File: config.mk
export PLATFORM = asap7
export DESIGN_NAME = cpu_sequencer
export DESIGN_NICKNAME = d
export VERILOG_FILES = /design/src/rtl/cpu_sequencer.sv
export SDC_FILE = /design/constraint.sdc
export NUM_CORES = 1
export LEC_CHECK = 0
export ABC_AREA = 1
export BUFFER_PORTS_ARGS = -buffer_cell BUFx2_ASAP7_75t_R
export CORE_MARGIN = 1
export CORE_UTILIZATION = 60
export CORNER = TC
export DETAILED_ROUTE_END_ITERATION = 6
export GPL_TIMING_DRIVEN = 0
export PLACE_DENSITY = 0.87
export SETUP_SLACK_MARGIN = 5.0
export SLEW_MARGIN = 20
export SYNTH_ARGS = -nofsm -noshare
export SYNTH_HDL_FRONTEND = slang
export SYNTH_SLANG_ARGS = --single-unit
export TNS_END_PERCENT = 20
File: constraint.sdc
# times in ps, capacitances in fF
create_clock -name clk -period 690 [get_ports clk]
set_input_delay 69 -clock clk [delete_from_list [all_inputs] [get_ports clk]]
set_output_delay 69 -clock clk [all_outputs]
set_load 5 [all_outputs]
File: src/rtl/cpu_sequencer.sv
// rtl/cpu_sequencer.sv - 6502 T-state sequencer: cycle counter, instruction length and per-cycle strobes
//
// Tracks the cycle index of the instruction in flight and drives the datapath
// strobes that are gated with it.
//
// Ports:
//   clk, rst_n    clock, asynchronous active-low reset
//   rdy           memory ready; low freezes all sequencer state for the cycle
//   adr_mode      decoder addressing mode (ADR_* codes below), valid from T1
//   to_mem        decoder store flag
//   page_cross    carry out of the effective-address low-byte add
//   branch_taken  branch condition true
//   t             current cycle index, 0 = opcode fetch
//   ir_load       latch opcode into IR at end of cycle
//   pc_inc        increment PC at end of cycle
//   write_cycle   this cycle is a bus write
//   last_cycle    final cycle of the instruction
//   jam           invalid opcode, CPU halted until reset
module cpu_sequencer #(
    parameter int T_W = 3
) (
    input  logic           clk,
    input  logic           rst_n,
    input  logic           rdy,
    input  logic [4:0]     adr_mode,
    input  logic           to_mem,
    input  logic           page_cross,
    input  logic           branch_taken,
    output logic [T_W-1:0] t,
    output logic           ir_load,
    output logic           pc_inc,
    output logic           write_cycle,
    output logic           last_cycle,
    output logic           jam
);

    localparam logic [4:0] ADR_IMPL      = 5'd0;
    localparam logic [4:0] ADR_ACCUM     = 5'd1;
    localparam logic [4:0] ADR_IMM       = 5'd2;
    localparam logic [4:0] ADR_REL       = 5'd3;
    localparam logic [4:0] ADR_ZPG       = 5'd4;
    localparam logic [4:0] ADR_ABS_JMP   = 5'd5;
    localparam logic [4:0] ADR_STACK_PH  = 5'd6;
    localparam logic [4:0] ADR_ZPG_X_Y   = 5'd7;
    localparam logic [4:0] ADR_ABS       = 5'd8;
    localparam logic [4:0] ADR_ABS_X_Y   = 5'd9;
    localparam logic [4:0] ADR_STACK_PL  = 5'd10;
    localparam logic [4:0] ADR_ZPG_IND_Y = 5'd11;
    localparam logic [4:0] ADR_ABS_IND   = 5'd12;
    localparam logic [4:0] ADR_ZPG_RMW   = 5'd13;
    localparam logic [4:0] ADR_ABS_X_IND = 5'd14;
    localparam logic [4:0] ADR_ZPG_X_RMW = 5'd15;
    localparam logic [4:0] ADR_ABS_RMW   = 5'd16;
    localparam logic [4:0] ADR_ABS_JSR   = 5'd17;
    localparam logic [4:0] ADR_STACK_RTS = 5'd18;
    localparam logic [4:0] ADR_STACK_RTI = 5'd19;
    localparam logic [4:0] ADR_ABS_X_RMW = 5'd20;
    localparam logic [4:0] ADR_STACK_BRK = 5'd21;
    // 22 (ADR_INVAL) and every higher code halt the CPU.

    logic [T_W-1:0] t_q, t_d;
    logic [T_W-1:0] len_q, len_d;
    logic           jam_q, jam_d;

    logic [3:0]     base_len;
    logic           pc_t1, pc_t2, is_rmw, is_inval;
    logic [3:0]     len_sum;
    logic [T_W-1:0] len_eff;
    logic           inval_t1;

    // Per-mode base length and PC-increment profile.
    always_comb begin
        base_len = 4'd2;
        pc_t1    = 1'b1;
        pc_t2    = 1'b0;
        is_rmw   = 1'b0;
        is_inval = 1'b0;
        case (adr_mode)
            ADR_IMPL, ADR_ACCUM:                  begin base_len = 4'd2; pc_t1 = 1'b0; end
            ADR_IMM, ADR_REL:                     base_len = 4'd2;
            ADR_ZPG:                              base_len = 4'd3;
            ADR_ABS_JMP:                          begin base_len = 4'd3; pc_t2 = 1'b1; end
            ADR_STACK_PH:                         begin base_len = 4'd3; pc_t1 = 1'b0; end
            ADR_ZPG_X_Y:                          base_len = 4'd4;
            ADR_ABS, ADR_ABS_X_Y:                 begin base_len = 4'd4; pc_t2 = 1'b1; end
            ADR_STACK_PL:                         begin base_len = 4'd4; pc_t1 = 1'b0; end
            ADR_ZPG_IND_Y:                        base_len = 4'd5;
            ADR_ABS_IND:                          begin base_len = 4'd5; pc_t2 = 1'b1; end
            ADR_ZPG_RMW:                          begin base_len = 4'd5; is_rmw = 1'b1; end
            ADR_ABS_X_IND, ADR_ABS_JSR:           base_len = 4'd6;
            ADR_ZPG_X_RMW:                        begin base_len = 4'd6; is_rmw = 1'b1; end
            ADR_ABS_RMW:                          begin base_len = 4'd6; is_rmw = 1'b1; pc_t2 = 1'b1; end
            ADR_STACK_RTS, ADR_STACK_RTI:         begin base_len = 4'd6; pc_t1 = 1'b0; end
            ADR_ABS_X_RMW:                        begin base_len = 4'd7; is_rmw = 1'b1; pc_t2 = 1'b1; end
            ADR_STACK_BRK:                        begin base_len = 4'd7; pc_t1 = 1'b0; end
            default:                              is_inval = 1'b1;
        endcase
    end

    // Effective length for this cycle: the registered length plus any extension
    // sampled in this cycle, so last_cycle already reflects it. Inputs are live,
    // so a stalled sampling cycle effectively samples on the edge that leaves it.
    always_comb begin
        len_sum = {1'b0, 3'(len_q)};
        if (t_q == T_W'(1)) begin
            len_sum = base_len + {3'b0, (adr_mode == ADR_REL) & branch_taken};
        end else if (t_q == T_W'(2)) begin
            len_sum = {1'b0, 3'(len_q)}
                    + {3'b0, ((adr_mode == ADR_ABS_X_Y) & (page_cross | to_mem))
                           | ((adr_mode == ADR_REL) & page_cross)};
        end else if (t_q == T_W'(3)) begin
            len_sum = {1'b0, 3'(len_q)}
                    + {3'b0, (adr_mode == ADR_ZPG_IND_Y) & (page_cross | to_mem)};
        end
        len_eff = (len_sum > 4'd7) ? T_W'(7) : T_W'(len_sum);
    end

    always_comb begin
        inval_t1   = (t_q == T_W'(1)) & is_inval & ~jam_q;
        last_cycle = ~jam_q & ~inval_t1 & (t_q != '0) & (t_q == len_eff - T_W'(1));

        t_d   = t_q;
        len_d = len_q;
        jam_d = jam_q;
        if (rdy && !jam_q) begin
            len_d = len_eff;
            if (inval_t1) begin
                jam_d = 1'b1;
            end else if (last_cycle || t_q >= T_W'(6)) begin
                t_d = '0;
            end else begin
                t_d = t_q + T_W'(1);
            end
        end

        ir_load = rdy & ~jam_q & (t_q == '0);
        pc_inc  = rdy & ~jam_q & ((t_q == '0)
                                | ((t_q == T_W'(1)) & pc_t1)
                                | ((t_q == T_W'(2)) & pc_t2));

        // RMW: dummy write of the unmodified value, then the real write.
        write_cycle = ~jam_q & (t_q != '0) & (
                          (to_mem & last_cycle)
                        | (is_rmw & ((t_q == len_eff - T_W'(1)) | (t_q == len_eff - T_W'(2))))
                        | ((adr_mode == ADR_STACK_PH)  & (t_q == T_W'(2)))
                        | ((adr_mode == ADR_ABS_JSR)   & ((t_q == T_W'(3)) | (t_q == T_W'(4))))
                        | ((adr_mode == ADR_STACK_BRK) & (t_q >= T_W'(2)) & (t_q <= T_W'(4))));

        t   = t_q;
        jam = jam_q;
    end

    always_ff @(posedge clk or negedge rst_n) begin
        if (!rst_n) begin
            t_q   <= '0;
            len_q <= T_W'(2);
            jam_q <= 1'b0;
        end else begin
            t_q   <= t_d;
            len_q <= len_d;
            jam_q <= jam_d;
        end
    end

endmodule

==> summary by stage <==
Clock network
Buffers added to address setup during post-CTS repair amount to 0. The CTS root buffer is BUFx2_ASAP7_75t_R. The maximum clock path buffer count is 2.

The TritonCTS clock tree is done. The source-to-sink clock delay at the later pin of the worst-skew pair is about 38 ps. After clock tree synthesis, the clock-pin slew on the worst setup and hold paths is about 15 ps. Hold repair after CTS inserted 0 buffers. The number of sinks on the clock net is 7. Buffers inserted during clock tree synthesis total 3.

The H-tree depth is 1. Post-CTS repair changed the size of 0 cells.

Timing
The clock skew is a little over 2 ps. The final max-slew violation count is 0. The number of hold-slack violations in the final timing report is 0. The final count of negative-setup-slack endpoints is 0. Headroom to the max-slew limit came out at around four fifths. Setup repair after global routing left no endpoint under its margin. The share of the clock period used by the worst path is 74.75%.

The total negative slack is 0 ps. The post-route minimum period is between 500 and 600 ps. For the pin with the worst max-slew slack, the measured transition is between 60 and 70 ps. Based on the critical path, the design can be clocked at up to ~1900 MHz. Across all hold checks on the routed design, the worst slack comes to 25.39 ps.

Flow run
Across the run, the number of max-cap violations was 0.

Global routing
The number of global-route vias before repair is ~1600. Entering global routing, the biggest net connects 10 pins. The global-route total usage across every layer is slightly above 7%. The total global routing overflow is 0. The first global-routing pass estimated ~640 µm of wire.

Drt
The total routed wirelength is 373 µm. In this run, the number of DRC markers left after iteration 0 of detailed routing was 16. The count of vias placed by the detailed router is 1644.

The number of nets with antenna violations after routing is 0. In the routed design, unresolved DRC markers number 0. The length of the first detailed-routing pass in iterations is 2. The detail-routed via count per cell is 6.089. Dividing the detail-routed wire length by the instance count gives 1.381 µm.

Floorplanning
The die boundary height is between 8 and 9 µm. The I/O pin count is 19. The floorplan step defined a die boundary enclosing 66.37 µm². The width of the die is between 8 and 9 µm. The starting utilization of the core area is approximately 63%. The region available for standard cell placement spans 36.25 µm². The number of core rows is 22.

Final layout
Of the cells placed in the final design, the portion with a size suffix greater than 1 is between 30% and 40%. The count of fill cells added during filler insertion is around 210. For this run, the post-layout net count is 238. The number of antenna diodes in the final layout is 0. The layout overhead on the synthesized area is 12.60%.

Yosys
The synthesis warning total is 1. The fraction of the yosys area taken by sequential cells is 11.70%. The dominant synthesized flop cell is DFFASRHQNx1_ASAP7_75t_R.

The mean area per synthesized cell is 0.1122 µm². In the synthesized netlist, the cells that appear most often are NOR2x1_ASAP7_75t_R, INVx1_ASAP7_75t_R, NAND2x1_ASAP7_75t_R, OAI21x1_ASAP7_75t_R, AOI21x1_ASAP7_75t_R. Counting flops and latches in the post-synthesis netlist gives 7. The biggest area contributor in the post-synthesis netlist is DFFASRHQNx1_ASAP7_75t_R.

The cell count after synthesis is 202. The most frequent cell after synthesis is NOR2x1_ASAP7_75t_R. The top-area cell type share of the netlist area is 11.70%. After synthesis, the largest family of logic cells by area is simple AND/OR/NAND/NOR gates. The synthesized-area fraction occupied by adder cells is 0%. The cell area after synthesis is between 20 and 25 µm². The fraction of the mapped netlist area in simple logic gates is roughly 46%.

In the post-synthesis netlist, the biggest area contributors are DFFASRHQNx1_ASAP7_75t_R, NOR2x1_ASAP7_75t_R, OAI21x1_ASAP7_75t_R. The share of the synthesized netlist area taken by xor and xnor gates is 0%. The share of async-settable or async-resettable flops after synthesis is 100.0%. The unique cell type count in the Yosys netlist is 34.

The post-synthesis compound-gate area fraction is 28.55%.

Critical path
The largest individual stage delay along the critical path comes from the cell DFFASRHQNx1_ASAP7_75t_R. At the worst endpoint, the required time is 621 ps. The critical path goes through INVx4 -> AND3x1 -> BUFx3 -> OR3x1 -> AOI21x1 -> NOR2x1 -> NAND2x2 -> INVx2 -> NAND2x1 -> OAI21x1 -> NAND2x2 -> NOR3x1 -> AOI21x1 -> AOI21x1 -> BUFx2.

The critical path's most frequent cell is AOI21x1_ASAP7_75t_R. Of all nets on the critical path, the largest fanout is 7. The sort of element at the start of the critical path is a flop. The critical path is of the reg2out type. The critical path arrival is approximately 450 ps. STA classifies the critical path endpoint as an output port. The largest single stage delay on the critical path is just over 80 ps.

Power and ir drop
The total leakage power is roughly 20 nW. The power density over the cells is slightly above 8000 nW/µm². The worst-case IR drop observed on VDD is roughly 2100 µV. The completed layout was analyzed and its total power is between 0.2 and 0.25 mW.

Placed design
The final weighted congestion of routability-driven global placement is roughly 0.52. The number of buffers added on ports is 14. The estimated wirelength of the detail-placed design is approximately 320 µm.

Min path
The min-delay analysis places its worst path in the category in2async.

Status
The run finished with clean final reports.
cell usage in the layout, fill, tap and decap left out, types with 7 or more instances in the layout:
cell type | synthesis | layout
AND3x1_ASAP7_75t_R | 7 | 7
AO21x1_ASAP7_75t_R | 11 | 11
AOI21x1_ASAP7_75t_R | 14 | 14
BUFx2_ASAP7_75t_R | 2 | 20
DFFASRHQNx1_ASAP7_75t_R | 7 | 7
INVx1_ASAP7_75t_R | 19 | 19
INVx2_ASAP7_75t_R | 10 | 10
NAND2x1_ASAP7_75t_R | 18 | 18
NAND3x1_ASAP7_75t_R | 9 | 9
NOR2x1_ASAP7_75t_R | 28 | 28
NOR2x2_ASAP7_75t_R | 10 | 10
OA21x2_ASAP7_75t_R | 7 | 7
OAI21x1_ASAP7_75t_R | 18 | 18
TIEHIx1_ASAP7_75t_R | 1 | 7
state kept, by name (all words and copies together) (netlist names):
| register | count |
|---|---|
| t | 3 |
| jam | 1 |
| len_q | 3 |
metal layers:
metal / wire [µm] / GRT usage, % / vias up
M3: 189 / 14.92 / 77
M5: 11 / 1.624 / 0
M4: 30 / 1.610 / 11
M6: 0 / 0 / 0
M7: 0 / 0 / -
M1: - / - / 692
M2: 141 / 16.98 / 864
cell families (layout without fill, tap and decap cells):
family          after synthesis  count (layout)
flops                         7               7
buf+inv                      43              61
other cells                   1               7
simple gates                 93              93
compound gates               58              58
worst paths after layout:
kind	slack (ps)	endpoint	start	depth (start not counted)
max	174	write_cycle	t[0]	15
min	25	t[1]	rst_n	1
max reg2reg	276	t[2]	t[0]	14
min reg2reg	77	jam	jam	2
max in group asynchronous	636	len_q[1]	rst_n	1
min in group clk	52	jam	rdy	2
layout make-up:
cell class	count	area [µm²]	share of cell area, %
Multi-Input combinational cell	151	16.90	66.19
Sequential cell	7	2.654	10.39
Inverter	33	1.793	7.025
Buffer	10	1.283	5.026
Tap cell	44	1.283	5.026
Timing Repair Buffer	14	1.021	3.998
Tie cell	7	0.3062	1.199
Clock buffer	4	0.2916	1.142
where the power goes:
group / leakage, nW / internal [mW] / switching [mW]
logic: 18.1 / 0.0627 / 0.112
clock network: 0.273 / 0.00583 / 0.00455
registers: 1.17 / 0.0189 / 0.00397
total: 19.6 / 0.0874 / 0.121
worst max-delay path, delay by kind of cell, from the launching register on:
family | cells | cell delay, ps
compound gates | 4 | 74
buf+inv | 4 | 88
flops | 1 | 83
simple gates | 7 | 158
metrics by stage:
stage	utilization, %	instances	setup WS (ps)	area [µm²]
floorplan	-	208	224.1	22.93
global placement	69.63	266	208.2	25.24
detailed placement	69.63	266	206.9	25.24
CTS	70.43	270	176.4	25.53
global route	70.43	270	158.5	25.53
finish	70.43	270	174.2	25.53
No activity file was read; power rests on OpenSTA's default activity.
